--- src/rtl/sr_cmd_debouncer.sv ---
// sr_cmd_debouncer
//   Command front end for sr_latch. Two raw pushbuttons (set, reset) are
//   synchronised and debounced. Each debounced press becomes a one-cycle s/r
//   command pulse. s_out and r_out are never high in the same cycle. After a
//   command, a lockout gap drops further presses.
//
// Parameters
//   DEBOUNCE_CYCLES  consecutive cycles the synced level must differ (>=1)
//   GAP_CYCLES       lockout length, counting the pulse cycle (>=0)
//
// Ports
//   clk       rising-edge clock
//   rst_n     asynchronous active-low reset
//   btn_set   raw set button (asynchronous, bouncy)
//   btn_rst   raw reset button (asynchronous, bouncy)
//   s_out     one-cycle set command
//   r_out     one-cycle reset command
//   busy      lockout active; presses seen now are dropped
//   conflict  one-cycle flag: both presses arrived together in IDLE, both dropped
//   drop_cnt  saturating 8-bit count of cycles with a drop (SRCMD_STATS_EN only)
//
// Build option
//   SRCMD_STATS_EN  adds the drop_cnt port and its counter.

// One button channel: 2-flop synchroniser, debounce counter, rising-edge event.
module sr_cmd_deb_chan #(
   parameter int DEBOUNCE_CYCLES = 4
) (
   input  logic clk,
   input  logic rst_n,
   input  logic raw,
   output logic evt
);
   localparam int CW = $clog2(DEBOUNCE_CYCLES + 1);
   localparam logic [CW-1:0] CNT_LAST = CW'(DEBOUNCE_CYCLES - 1);

   logic [1:0]    sync_q;
   logic          synced;
   logic [CW-1:0] cnt;
   logic          deb;
   logic          deb_d;

   assign synced = sync_q[1];

   always_ff @(posedge clk or negedge rst_n) begin
      if (!rst_n) begin
         sync_q <= 2'b00;
      end else begin
         sync_q <= {sync_q[0], raw};
      end
   end

   // The counter tracks how long synced has disagreed with deb. The edge that
   // would take it to DEBOUNCE_CYCLES instead flips deb and restarts the count.
   always_ff @(posedge clk or negedge rst_n) begin
      if (!rst_n) begin
         cnt   <= '0;
         deb   <= 1'b0;
         deb_d <= 1'b0;
      end else begin
         deb_d <= deb;
         if (synced != deb) begin
            if (cnt == CNT_LAST) begin
               deb <= synced;
               cnt <= '0;
            end else begin
               cnt <= cnt + CW'(1);
            end
         end else begin
            cnt <= '0;
         end
      end
   end

   // Presses only; releases produce nothing.
   assign evt = deb & ~deb_d;
endmodule

module sr_cmd_debouncer #(
   parameter int DEBOUNCE_CYCLES = 4,
   parameter int GAP_CYCLES      = 2
) (
   input  logic       clk,
   input  logic       rst_n,
   input  logic       btn_set,
   input  logic       btn_rst,
   output logic       s_out,
   output logic       r_out,
   output logic       busy,
   output logic       conflict
`ifdef SRCMD_STATS_EN
   ,
   output logic [7:0] drop_cnt
`endif
);
   localparam int NUM_CH = 2;
   localparam int GW     = (GAP_CYCLES > 0) ? $clog2(GAP_CYCLES + 1) : 1;
   localparam logic [GW-1:0] GAP_INIT = GW'(GAP_CYCLES);
   localparam logic          HAS_GAP  = (GAP_CYCLES > 0);

   localparam logic [0:0] ST_IDLE = 1'b0;
   localparam logic [0:0] ST_GAP  = 1'b1;

   // Channel 0 = set, channel 1 = reset.
   logic [NUM_CH-1:0] btn_raw;
   logic [NUM_CH-1:0] evt;

   assign btn_raw = {btn_rst, btn_set};

   for (genvar ch = 0; ch < NUM_CH; ch++) begin : g_chan
      sr_cmd_deb_chan #(
         .DEBOUNCE_CYCLES(DEBOUNCE_CYCLES)
      ) u_chan (
         .clk  (clk),
         .rst_n(rst_n),
         .raw  (btn_raw[ch]),
         .evt  (evt[ch])
      );
   end

   logic [0:0]    state;
   logic [GW-1:0] gap_cnt;
   logic          in_idle;
   logic          one_s;
   logic          one_r;
   logic          both;

   always_comb begin
      in_idle = (state == ST_IDLE);
      both    = evt[0] & evt[1];
      one_s   = evt[0] & ~evt[1];
      one_r   = evt[1] & ~evt[0];
   end

   assign busy = (state == ST_GAP);

   // Outputs are registered; a pulse only ever comes from a single event seen
   // in IDLE, so s_out and r_out are mutually exclusive by construction.
   always_ff @(posedge clk or negedge rst_n) begin
      if (!rst_n) begin
         s_out    <= 1'b0;
         r_out    <= 1'b0;
         conflict <= 1'b0;
      end else begin
         s_out    <= in_idle & one_s;
         r_out    <= in_idle & one_r;
         conflict <= in_idle & both;
      end
   end

   // gap_cnt is loaded with GAP_CYCLES on the pulse edge, so busy covers the
   // pulse cycle plus GAP_CYCLES-1 more.
   always_ff @(posedge clk or negedge rst_n) begin
      if (!rst_n) begin
         state   <= ST_IDLE;
         gap_cnt <= '0;
      end else begin
         case (state)
            ST_IDLE: begin
               if ((one_s | one_r) && HAS_GAP) begin
                  state   <= ST_GAP;
                  gap_cnt <= GAP_INIT;
               end
            end
            ST_GAP: begin
               if (gap_cnt == GW'(1)) begin
                  state <= ST_IDLE;
               end
               gap_cnt <= gap_cnt - GW'(1);
            end
            default: begin
               state   <= ST_IDLE;
               gap_cnt <= '0;
            end
         endcase
      end
   end

`ifdef SRCMD_STATS_EN
   // A drop is a simultaneous pair in IDLE, or any press during the gap.
   // At most one count per cycle.
   logic drop;

   always_comb begin
      drop = in_idle ? both : (|evt);
   end

   always_ff @(posedge clk or negedge rst_n) begin
      if (!rst_n) begin
         drop_cnt <= 8'd0;
      end else if (drop && (drop_cnt != 8'hFF)) begin
         drop_cnt <= drop_cnt + 8'd1;
      end
   end
`endif
endmodule

--- config.mk ---
export PLATFORM = asap7
export DESIGN_NAME = sr_cmd_debouncer
export DESIGN_NICKNAME = d
export VERILOG_FILES = /design/src/rtl/sr_cmd_debouncer.sv
export SDC_FILE = /design/constraint.sdc
export NUM_CORES = 1
export LEC_CHECK = 0
export BUFFER_PORTS_ARGS = -buffer_cell BUFx2_ASAP7_75t_R
export CAP_MARGIN = 20
export CORE_ASPECT_RATIO = 0.9
export CORE_MARGIN = 1
export CORE_UTILIZATION = 40
export CORNER = TC
export CTS_CLUSTER_DIAMETER = 20
export DETAILED_ROUTE_END_ITERATION = 10
export SETUP_SLACK_MARGIN = 2.0
export SLEW_MARGIN = 5
export SYNTH_ARGS = -nofsm -noshare
export SYNTH_HDL_FRONTEND = slang
export SYNTH_SLANG_ARGS = --single-unit
--- constraint.sdc ---
# times in ps, capacitances in fF
create_clock -name clk -period 160 [get_ports clk]
set_input_delay 0 -clock clk [delete_from_list [all_inputs] [get_ports clk]]
set_output_delay 0 -clock clk [all_outputs]
set_load 0.5 [all_outputs]
=== Yosys cells after proc, flatten, opt, wreduce, memory -nomap -nowiden ===
Index checks and enable logic that the tools add are counted.

* Output and inout port bits: 4
* Flip-flop bits (word level): 20
* Bits of input ports: 4

* Equal/unequal tests: 6
* Bitwise operators: 14
* Add/subtract/negate cells: 3
* Reductions and logical operators: 2
* Mux-type cells: 9

{| class="wikitable"
|+ Operators by type and width
! cell !! number
|-
| $mux W3 || 4
|-
| $and A1 B1 Y1 || 8
|-
| $add A3 B1 Y3 const B || 2
|-
| $eq A3 B2 Y1 const B || 2
|-
| $not A1 Y1 || 5
|-
| $pmux W2 S2 || 1
|-
| $reduce_and A2 Y1 || 2
|-
| $eq A2 B1 Y1 const B || 1
|-
| $mux W1 || 2
|-
| $mux W2 || 1
|-
| $ne A1 B1 Y1 || 2
|-
| $ne A2 B1 Y1 const B || 1
|-
| $pmux W1 S2 || 1
|-
| $sub A2 B1 Y2 const B || 1
|-
| $or A1 B1 Y1 || 1
|}

=== Depth between registers and ports, before layout ===
Gate-level depths: netlist of the first run.

* Word-level depth: 7
* Depth in mapped cells: 4
* Gate-level depth less buffers: 4

=== By module ===
Synthesis of the first run repeated with hierarchy kept, for this count alone.

* Cells, all modules: 69
* Area total of the unflattened synthesis: 11.868 sq um

{| class="wikitable"
|+ Modules (own cells, without submodules)
! module !! cells each !! times used !! area each (sq um) !! seq. area each (sq um)
|-
| sr_cmd_deb_chan || 21 || 2 || 3.907 || 2.654
|-
| sr_cmd_debouncer || 27 || 1 || 4.053 || 2.274
|}

=== Worst setup path before layout of the first run ===
Ideal clock, no wire load.

* Path kind: register -> register
* Start point: register g_chan[0].u_chan.deb
* End point: register gap_cnt[0]
* Stages on the path, launching flop included: 5
* Path slack: -16.0 ps
* Required time: 141.2 ps
* Period minus slack after synthesis: 176.0 ps
* Path buffers: 0
* Arrival: 157.2 ps
* Library setup time: 18.8 ps
* Cell sequence: DFFASRHQNx1 -> INVx3 -> AND2x4 -> XNOR2x1 -> AO21x2

* Longest elaborated chain between the ends: 5
* Elaborated cells on any way between the ends: 6
* Those cells by class: eq/ne (1); bitwise (5)

{| class="wikitable"
|+ Ends and longest elaborated chain
! element !! line !! source
|-
| start: declaration || 40 || <nowiki>logic deb;</nowiki>
|-
| start signal: assignment || 64 || <nowiki>deb <= synced;</nowiki>
|-
| $and A1 B1 Y1 (*) || 76 || <nowiki>assign evt = deb & ~deb_d;</nowiki>
|-
| $not A1 Y1 || 132 || <nowiki>one_r = evt[1] & ~evt[0];</nowiki>
|-
| $and A1 B1 Y1 || 132 ||
|-
| $or A1 B1 Y1 (*) || 160 || <nowiki>if ((one_s | one_r) && HAS_GAP) begin</nowiki>
|-
| $ne A2 B1 Y1 (no line) (*) || -- ||
|-
| end signal: assignment || 169 || <nowiki>gap_cnt <= gap_cnt - GW'(1);</nowiki>
|-
| end: declaration || 122 || <nowiki>logic [GW-1:0] gap_cnt;</nowiki>
|}

Every way passes the cells marked *; elsewhere a longest branch is shown, timed or not.
A chain may end at the register's enable or synchronous reset.

=== Worst setup path after layout of the first run ===
* Start point: register g_chan[1].u_chan.deb
* End point: register gap_cnt[0]

* Longest elaborated chain between the ends: 5
* Elaborated cells on any way between the ends: 6
* Those cells by class: eq/ne (1); bitwise (5)

{| class="wikitable"
|+ Ends and longest elaborated chain
! element !! line !! source
|-
| start: declaration || 40 ||
|-
| start signal: assignment || 64 ||
|-
| $and A1 B1 Y1 (*) || 76 ||
|-
| $not A1 Y1 || 131 || <nowiki>one_s = evt[0] & ~evt[1];</nowiki>
|-
| $and A1 B1 Y1 || 131 ||
|-
| $or A1 B1 Y1 (*) || 160 ||
|-
| $ne A2 B1 Y1 (no line) (*) || -- ||
|}

Marks and branches as above.

==> results of run 1 <==
## what timing repair did
action,4_1_cts,5_1_grt
setup buffers,5,2
endpoints found under the setup margin,11,13
gates resized for setup,3,2
hold buffers,11,0
hold endpoints to repair,22,0
## layout make-up
type / instances / area share
inverters: 14 / 0.0410
multi-input cells: 31 / 0.212
well taps: 36 / 0.0628
repair buffers: 31 / 0.154
tie cells: 20 / 0.0524
clock buffers: 4 / 0.0236
flip-flops and latches: 20 / 0.454
## state kept, by name, summed over array words and instances, names as in the netlist
| signal | cells |
|---|---|
| busy | 1 |
| conflict | 1 |
| g_chan.u_chan.cnt | 6 |
| g_chan.u_chan.deb | 2 |
| g_chan.u_chan.deb_d | 2 |
| g_chan.u_chan.sync_q | 4 |
| gap_cnt | 2 |
| r_out | 1 |
| s_out | 1 |
## metrics by stage
step                      area, um2  hold WS (ps)  TNS (ps)  instances  setup WS, ps
after floorplan                12.8         -21.2     -36.8         86         -15.2
after global placement         14.7          5.52     -55.0        134         -15.1
after detailed placement       14.7          5.47     -69.1        134         -16.6
after CTS                      16.4          4.91      -122        154         -19.6
after global routing           16.7          4.07      -161        156         -25.1
final                          16.7          2.47      -114        156         -19.4
## cells in the mapped netlist (all sizes together)
library cell,number,share of area
AND2,8,0.068
AND3,1,0.0073
AO21,1,0.0085
AO22,1,0.011
AOI21,3,0.029
AOI22,1,0.012
BUF,1,0.012
DFFASRHQN,20,0.63
INV,14,0.056
NOR2,5,0.037
OA211,4,0.039
OR3,2,0.015
TIEHI,1,0.0037
XNOR2,1,0.015
XOR2,4,0.054
## metal layers
metal	track usage	share of wire
M2	0.0865	0.37
M3	0.0898	0.54
M4	0.0166	0.061
M5	0.0206	0.025
M6	0	0
M7	0	0
## kinds of logic (layout without fill, tap and decap cells)
| kind of cell | count (synthesis) | after routing | share of synthesized area |
|---|---|---|---|
| compound gates | 10 | 10 | 0.0999 |
| xor+xnor | 5 | 5 | 0.0682 |
| buf+inv | 15 | 49 | 0.0682 |
| flops | 20 | 20 | 0.633 |
| other cells | 1 | 20 | 0.00365 |
| simple gates | 16 | 16 | 0.127 |
## path summary, 6_finish.rpt
path / slack, ps / cells past startpoint / startpoint / end
setup / recovery: -19 / 4 / g_chan[1].u_chan.deb / gap_cnt[0]
hold / removal: 2 / 4 / rst_n / g_chan[0].u_chan.sync_q[0]
setup reg to reg: -19 / 4 / g_chan[1].u_chan.deb / gap_cnt[0]
hold reg to reg: 46 / 1 / g_chan[0].u_chan.sync_q[0] / g_chan[0].u_chan.sync_q[1]
max in group asynchronous: 130 / 4 / rst_n / g_chan[1].u_chan.deb_d
min in group clk: 16 / 5 / btn_rst / g_chan[1].u_chan.sync_q[0]
## critical path, cell delays in order, from the launching register on
cell	delay, ps
DFFASRHQNx1_ASAP7_75t_R	81
INVx3_ASAP7_75t_R	15
AND2x4_ASAP7_75t_R	21
XNOR2x1_ASAP7_75t_R	26
AO21x2_ASAP7_75t_R	24
## where the power goes
group | internal (uW) | total (uW) | switching [uW]
sequential | 189 | 232 | 42.8
combinational | 168 | 265 | 97.1
clock | 40.3 | 85.7 | 45.4
total | 397 | 582 | 185
==> flow_summary.ini, run 1 <==
[status]
run_status = finished, violations left
violated_checks = negative setup slack

[detailed_routing]
drt-total-wl_um = 163
routed-wl-m4_um = 10
wire_per_inst_um = 1.04
firstDrtPassIters = 4
post-route-drc-count = 0
first_iter_violations = 8
vias_per_cell = 4.48
route.antenna.remaining_nets = 0
detailroute.wirelength.m3_um = 88
vias = 699
wl_on_m2_um = 60

[global_route]
global_route_wire_length_before_repair_um = 298
number_of_global_route_vias_before_repair = 712
grt_start_max_net_pins = 21
grt-ovfl-total = 0
gr-usage-all-layers = 0.0435

[synthesis]
ys_seq_area_frac = 0.633
netlist_area_um2 = 12.0
syn_inst = 67
ys_types = 17
synth.yosys.warnings = 1
ys_ff_latch = 20
syn_avg_cell_area_um2 = 0.179

[clock_network]
worst_skew_pair.late_latency_ps = 47
worst_setup_hold_path_clk_slew_ps = 35
tritoncts = done
htreeDepth = 1
clockBufferDepth = 2
root_buffer = BUFx2_ASAP7_75t_R
cts_buffers = 3
clock-sinks = 20

[place]
buffer_ports.inserted = 7
globalplace.congestion = 0.484
post-dp-hpwl_um = 110

[worst_setup_path]
crit_arrival_ps = 213
kind_of_capture_point_of_the_worst_setup_path = register
critical_path.max_fanout = 4
cp-start-kind = register
criticalPathCategory = reg -> reg
required_ps = 194

[sta]
slew_viol_final = 0
setup_viol = 11
worst_clock_skew_ps = 4.26
timing_hold_violations_final = 0
timing.final.crit_share = 1.12
max_freq_ghz = 5.57
final_period_minus_worst_setup_slack_ps = 179
final.setup.worst_slack_ps = -19.4
worst-slew-pin-transition_ps = 85.9
relative_slew_slack = 0.732
unrepaired_setup_endpoints_after_global_routing = true

[final_layout]
layout.nets = 125
fillCellCount = 156
final_layout_size_suffix_gt1_frac = 0.467
footprint_of_the_multi_input_gates_um2 = 3.54
sequential_cell_area_um2 = 7.58
final_util = 0.601
layout.cells.most_common_list = DFFASRHQNx1_ASAP7_75t_R, TIEHIx1_ASAP7_75t_R, BUFx2_ASAP7_75t_R
area_delta_synth_final_pct = 39.6
diodes = 0

[die]
die_extent_in_y_um = 7.19
die_area_um2 = 55.8
floorplan.io_pins = 8
dieWidth_um = 7.77
rows = 18
core_area_um2 = 27.8
initial_utilization = 0.430

[power_and_ir_drop]
max-vdd-ir-drop_mv = 16.4
powerDensity_mw_per_mm2 = 34900
total_power_uw = 582
total_leakage_power_uw = 0.0107

[flow_run]
maxCapViolations = 0

[worst_hold_path]
worstHoldPathType = in -> async
Note: power is estimated with default switching activity, not from simulation.
==> inputs of run 2 (changes only) <==
- ABC_AREA: not set -> 1
==> run 2 against run 1 <==
Compared with the run above: the run still ends with negative setup slack unresolved; utilization down 3.1 points; hold slack better by 1.1 ps; synthesized area up 3.3%; critical path depth up 1; critical path type unchanged.
==> flow_summary.ini, run 2 <==
[detailed_routing]
first_iter_violations = 32
vias_per_cell = 4.55
firstDrtPassIters = 2
wire_per_inst_um = 1.03
post-route-drc-count = 0
vias = 747
drt-total-wl_um = 169
route.antenna.remaining_nets = 0

[synthesis]
syn_avg_cell_area_um2 = 0.163
synth-async-reset-ratio = 1.00
post_synth_most_frequent_cells = DFFASRHQNx1_ASAP7_75t_R, INVx1_ASAP7_75t_R, NOR2x1_ASAP7_75t_R, AND3x1_ASAP7_75t_R, NAND2x1_ASAP7_75t_R
ys_seq_area_frac = 0.613
synthMostInstantiatedCell = DFFASRHQNx1_ASAP7_75t_R
ys_ff_latch = 20
synth.yosys.warnings = 1
synth.largest_area_cell = DFFASRHQNx1_ASAP7_75t_R
synth_top_cells_by_area = DFFASRHQNx1_ASAP7_75t_R, NOR2x1_ASAP7_75t_R, AND3x1_ASAP7_75t_R, NAND2x1_ASAP7_75t_R, INVx1_ASAP7_75t_R
netlist_area_um2 = 12.4
ys_types = 18
postSynth.topFlopCell = DFFASRHQNx1_ASAP7_75t_R
synth_top_area_share = 0.613
syn_inst = 76

[sta]
final.setup.worst_slack_ps = -17.5
timing.final.crit_share = 1.11
worst-slew-pin-transition_ps = 88.3
relative_slew_slack = 0.724
unrepaired_setup_endpoints_after_global_routing = true
final_sum_of_negative_setup_slack_ps = -111
worst_clock_skew_ps = 4.29
hold_ws_ps = 3.61
max_freq_ghz = 5.63
final_period_minus_worst_setup_slack_ps = 178
slew_viol_final = 0
timing_hold_violations_final = 0
setup_viol = 11

[place]
post-dp-hpwl_um = 122
buffer_ports.inserted = 7
globalplace.congestion = 0.462
dp.cells = 144

[worst_setup_path]
cp-start-kind = register
kind_of_capture_point_of_the_worst_setup_path = register
crit_arrival_ps = 209
critical_path.max_fanout = 3
required_ps = 192
criticalPathCategory = reg -> reg

[die]
die_extent_in_y_um = 7.27
initial_utilization = 0.413
core_area_um2 = 29.9
dieWidth_um = 7.86
floorplan.io_pins = 8
rows = 19
die_area_um2 = 57.2

[clock_network]
clock-sinks = 20
worst_skew_pair.late_latency_ps = 47
tritoncts = done
htreeDepth = 1
cts_buffers = 3
root_buffer = BUFx2_ASAP7_75t_R
clockBufferDepth = 2
worst_setup_hold_path_clk_slew_ps = 35

[global_route]
number_of_global_route_vias_before_repair = 763
gr-usage-all-layers = 0.0431
grt_start_max_net_pins = 21
grt-ovfl-total = 0
global_route_wire_length_before_repair_um = 306

[final_layout]
layout.nets = 131
register_name_with_the_most_flops = g_chan.u_chan.cnt
layout.cells.most_common_list = DFFASRHQNx1_ASAP7_75t_R, TIEHIx1_ASAP7_75t_R, BUFx2_ASAP7_75t_R
final_layout_size_suffix_gt1_frac = 0.365
area_delta_synth_final_pct = 37.9
instances_no_fill = 164
biggestRegsByFlops = g_chan.u_chan.cnt: 6 flops, g_chan.u_chan.sync_q: 4 flops
diodes = 0
largest_register_ffs = 6

[status]
violated_checks = negative setup slack
run_status = finished, violations left

[worst_hold_path]
worstHoldPathType = in -> async

[power_and_ir_drop]
max-vdd-ir-drop_mv = 16.1
total_leakage_power_uw = 0.0107
powerDensity_mw_per_mm2 = 33100
total_power_uw = 565

[flow_run]
maxCapViolations = 0
==> run 2: cell count changes in the layout (fill, tap and decap cells not counted), sizes merged, moves of 2 or more <==
cell   previous run  this run
AND2              8         3
AND3              1         7
BUF              35        32
INV              14        16
NAND2             0         8
NOR2              5        10
OA211             4         0
OR3               2         0
XOR2              4         2
==> run 2: final timing paths <==
kind                                             from                    endpoint  slack, ps  cells after the start
max                              g_chan[1].u_chan.deb                  gap_cnt[1]        -18                      5
min                                             rst_n                       r_out          4                      4
max reg2reg                      g_chan[1].u_chan.deb                  gap_cnt[1]        -18                      5
min reg2reg                g_chan[0].u_chan.sync_q[0]  g_chan[0].u_chan.sync_q[1]         45                      1
max in group asynchronous                       rst_n                       s_out        128                      4
min in group clk                              btn_set  g_chan[0].u_chan.sync_q[0]         15                      5
==> run 2: where the power goes <==
group	switching [uW]	internal (uW)	leakage [uW]
Combinational	129	134	0.00693
Clock	44.9	40.3	0.000443
Sequential	34.4	183	0.00331
==> run 2: logic make-up after synthesis <==
family	share of synthesized area
AOI/OAI and AO/OA	0.0613
xor gates and xnor gates	0.0259
buffers and inverters	0.0767
DFF	0.613
other	0.00354
and+or+nand+nor	0.219
==> run 2: final cells by class <==
type / count / area, um2
clock buffer: 4 / 0.394
tap: 38 / 1.11
timing repair buffer: 28 / 2.38
tie: 20 / 0.875
multi-input combinational: 38 / 3.85
inverter: 16 / 0.860
fill: 158 / 12.9
sequential: 20 / 7.58
==> run 2: per-layer routing <==
| layer | wire [um] | track usage | vias to the layer above |
|---|---|---|---|
| M7 | 0 | 0 | - |
| M3 | 90 | 0.0940 | 17 |
| M5 | 1 | 0.0118 | 0 |
| M2 | 67 | 0.0886 | 424 |
| M4 | 10 | 0.0157 | 3 |
| M6 | 0 | 0 | 0 |
| M1 | - | - | 303 |
==> run 2: what timing repair did <==
action                                  CTS  global route
endpoints found under the setup margin   13            15
endpoints found under the hold margin    22             0
cloned                                    0             0
setup buffers                             3             2
pin swaps                                 2             1
hold buffers                             11             0
resized for setup                         4             1
==> run 2: worst max-delay path: stages, from the launching register on <==
cell and delay, ps:
DFFASRHQNx1_ASAP7_75t_R 86, INVx5_ASAP7_75t_R 16, NAND2x2_ASAP7_75t_R 14, NOR2x2_ASAP7_75t_R 15
NOR2x1_ASAP7_75t_R 17, AOI21x1_ASAP7_75t_R 14
==> run 2: through the flow <==
step / util / area (um2) / setup WS [ps]
6_report: 0.570 / 17.0 / -17.5
2_1_floorplan: - / 13.2 / -14.5
4_1_cts: 0.562 / 16.8 / -18.0
3_3_place_gp: 0.508 / 15.2 / -17.3
3_5_place_dp: 0.508 / 15.2 / -22.0
5_1_grt: 0.570 / 17.0 / -23.6
==> inputs of run 3 (changes only) <==
- CORE_UTILIZATION: 40 -> 37
- clock period: 160 -> 150 ps (I/O delays scaled with it)
==> run 3 against run 2 <==
Compared with the run above: the run still ends with negative setup slack unresolved; critical path depth did not move; cell area up 4.5%; sequential power up 7%; non-clock buffer count rose by 9; hold slack lost 0.15 ps; sequential share of layout area shrank 1.9 points; setup slack got worse by 16 ps; final cell count increased by 6.7%; critical path type unchanged; critical endpoint unchanged; largest cell class unchanged; highest routed layer unchanged.
==> flow_summary.ini, run 3 (synthesis results as in run 2) <==
[final_layout]
largest_register_ffs = 6
layout.nets = 140
diodes = 0
final_layout_size_suffix_gt1_frac = 0.407
register_name_with_the_most_flops = g_chan.u_chan.cnt
biggestRegsByFlops = g_chan.u_chan.cnt: 6 flops, g_chan.u_chan.sync_q: 4 flops
fillCellCount = 175
sequential_cell_area_um2 = 7.58
footprint_of_the_multi_input_gates_um2 = 3.85
area_delta_synth_final_pct = 44.1
layout.cells.most_common_list = DFFASRHQNx1_ASAP7_75t_R, TIEHIx1_ASAP7_75t_R, BUFx2_ASAP7_75t_R

[clock_network]
cts_buffers = 3
worst_skew_pair.late_latency_ps = 47
root_buffer = BUFx2_ASAP7_75t_R
clock-sinks = 20
worst_setup_hold_path_clk_slew_ps = 37
tritoncts = done
htreeDepth = 1
clockBufferDepth = 2

[power_and_ir_drop]
total_leakage_power_uw = 0.0116
powerDensity_mw_per_mm2 = 35000
max-vdd-ir-drop_mv = 7.25

[flow_run]
maxCapViolations = 0

[global_route]
grt-ovfl-total = 0
global_route_wire_length_before_repair_um = 303
gr-usage-all-layers = 0.0398
grt_start_max_net_pins = 21
number_of_global_route_vias_before_repair = 758

[detailed_routing]
post-route-drc-count = 0
firstDrtPassIters = 2
first_iter_violations = 13
wire_per_inst_um = 1.02
vias_per_cell = 4.41
drt-total-wl_um = 178
vias = 771
route.antenna.remaining_nets = 0

[status]
violated_checks = negative setup slack
run_status = finished, violations left

[sta]
timing.final.crit_share = 1.22
worst_clock_skew_ps = 4.78
max_freq_ghz = 5.46
final_period_minus_worst_setup_slack_ps = 183
timing_hold_violations_final = 0
final_sum_of_negative_setup_slack_ps = -340
worst-slew-pin-transition_ps = 84.3
setup_viol = 15
unrepaired_setup_endpoints_after_global_routing = true
slew_viol_final = 0
relative_slew_slack = 0.737
final.setup.worst_slack_ps = -33.0

[place]
dpl_worst_slack_ps = -29.8
globalplace.congestion = 0.465
post-dp-hpwl_um = 117
buffer_ports.inserted = 7

[worst_setup_path]
required_ps = 180
critical_path.max_fanout = 3
crit_arrival_ps = 213
kind_of_capture_point_of_the_worst_setup_path = register
criticalPathCategory = reg -> reg
cp-start-kind = register

[die]
die_extent_in_y_um = 7.48
die_area_um2 = 60.6
floorplan.io_pins = 8
initial_utilization = 0.379
dieWidth_um = 8.09
core_area_um2 = 32.7
rows = 20

[worst_hold_path]
worstHoldPathType = in -> async
-- run 3: cell types whose count changed in the layout (fill, tap and decap cells not counted), sizes merged --
| cell | before | now |
|---|---|---|
| BUF | 32 | 40 |
| INV | 16 | 17 |
-- run 3: final timing paths --
kind / startpoint / endpoint / slack, ps / cells past startpoint
min reg2reg: g_chan[0].u_chan.sync_q[0] / g_chan[0].u_chan.sync_q[1] / 45 / 1
min: rst_n / g_chan[0].u_chan.cnt[2] / 3 / 4
max reg2reg: g_chan[1].u_chan.deb / gap_cnt[1] / -33 / 5
min in group clk: btn_rst / g_chan[1].u_chan.sync_q[0] / 14 / 5
max in group asynchronous: rst_n / g_chan[0].u_chan.deb_d / 121 / 4
max: g_chan[1].u_chan.deb / gap_cnt[1] / -33 / 5
-- run 3: through the flow --
stage	power, uW	cells	cell area [um2]	hold slack [ps]	utilization
after floorplan	417	95	13.2	-21.2	-
after global placement	478	151	15.6	5.50	0.479
after detailed placement	483	151	15.6	5.50	0.479
after CTS	611	174	17.6	2.22	0.539
after global routing	649	175	17.8	3.22	0.546
final	624	175	17.8	3.45	0.546
-- run 3: per-layer routing --
metal	global-route usage	up-vias	wire length, um
M6	0	0	0
M1	-	321	-
M2	0.0809	425	67
M4	0.0244	4	11
M3	0.0799	21	96
M5	0.0106	0	2
M7	0	-	0
-- run 3: critical path: stages (launching register included) --
cell	delay (ps)
DFFASRHQNx1_ASAP7_75t_R	88
INVx5_ASAP7_75t_R	16
NAND2x2_ASAP7_75t_R	15
NOR2x2_ASAP7_75t_R	15
NOR2x1_ASAP7_75t_R	17
AOI21x1_ASAP7_75t_R	13
-- run 3: layout make-up --
cell class | count | share of cell area
Sequential cell | 20 | 0.426
Multi-Input combinational cell | 38 | 0.216
Timing Repair Buffer | 37 | 0.181
Tap cell | 40 | 0.0655
Tie cell | 20 | 0.0491
Inverter | 16 | 0.0466
Clock buffer | 3 | 0.0123
Clock inverter | 1 | 0.00409
-- run 3: timing repair --
item                                    4_1_cts  5_1_grt
endpoints found under the setup margin       15       16
pin swaps                                     8        4
resized for setup                             3        2
cloned                                        0        0
setup buffers                                 9        2
hold endpoints to repair                     22        0
hold buffers                                 11        0
-- run 3: power by group --
group	internal (uW)	switching, uW	leakage, uW
Combinational	174	143	0.00803
Clock	23.6	49.9	0.000281
Sequential	195	37.9	0.00331
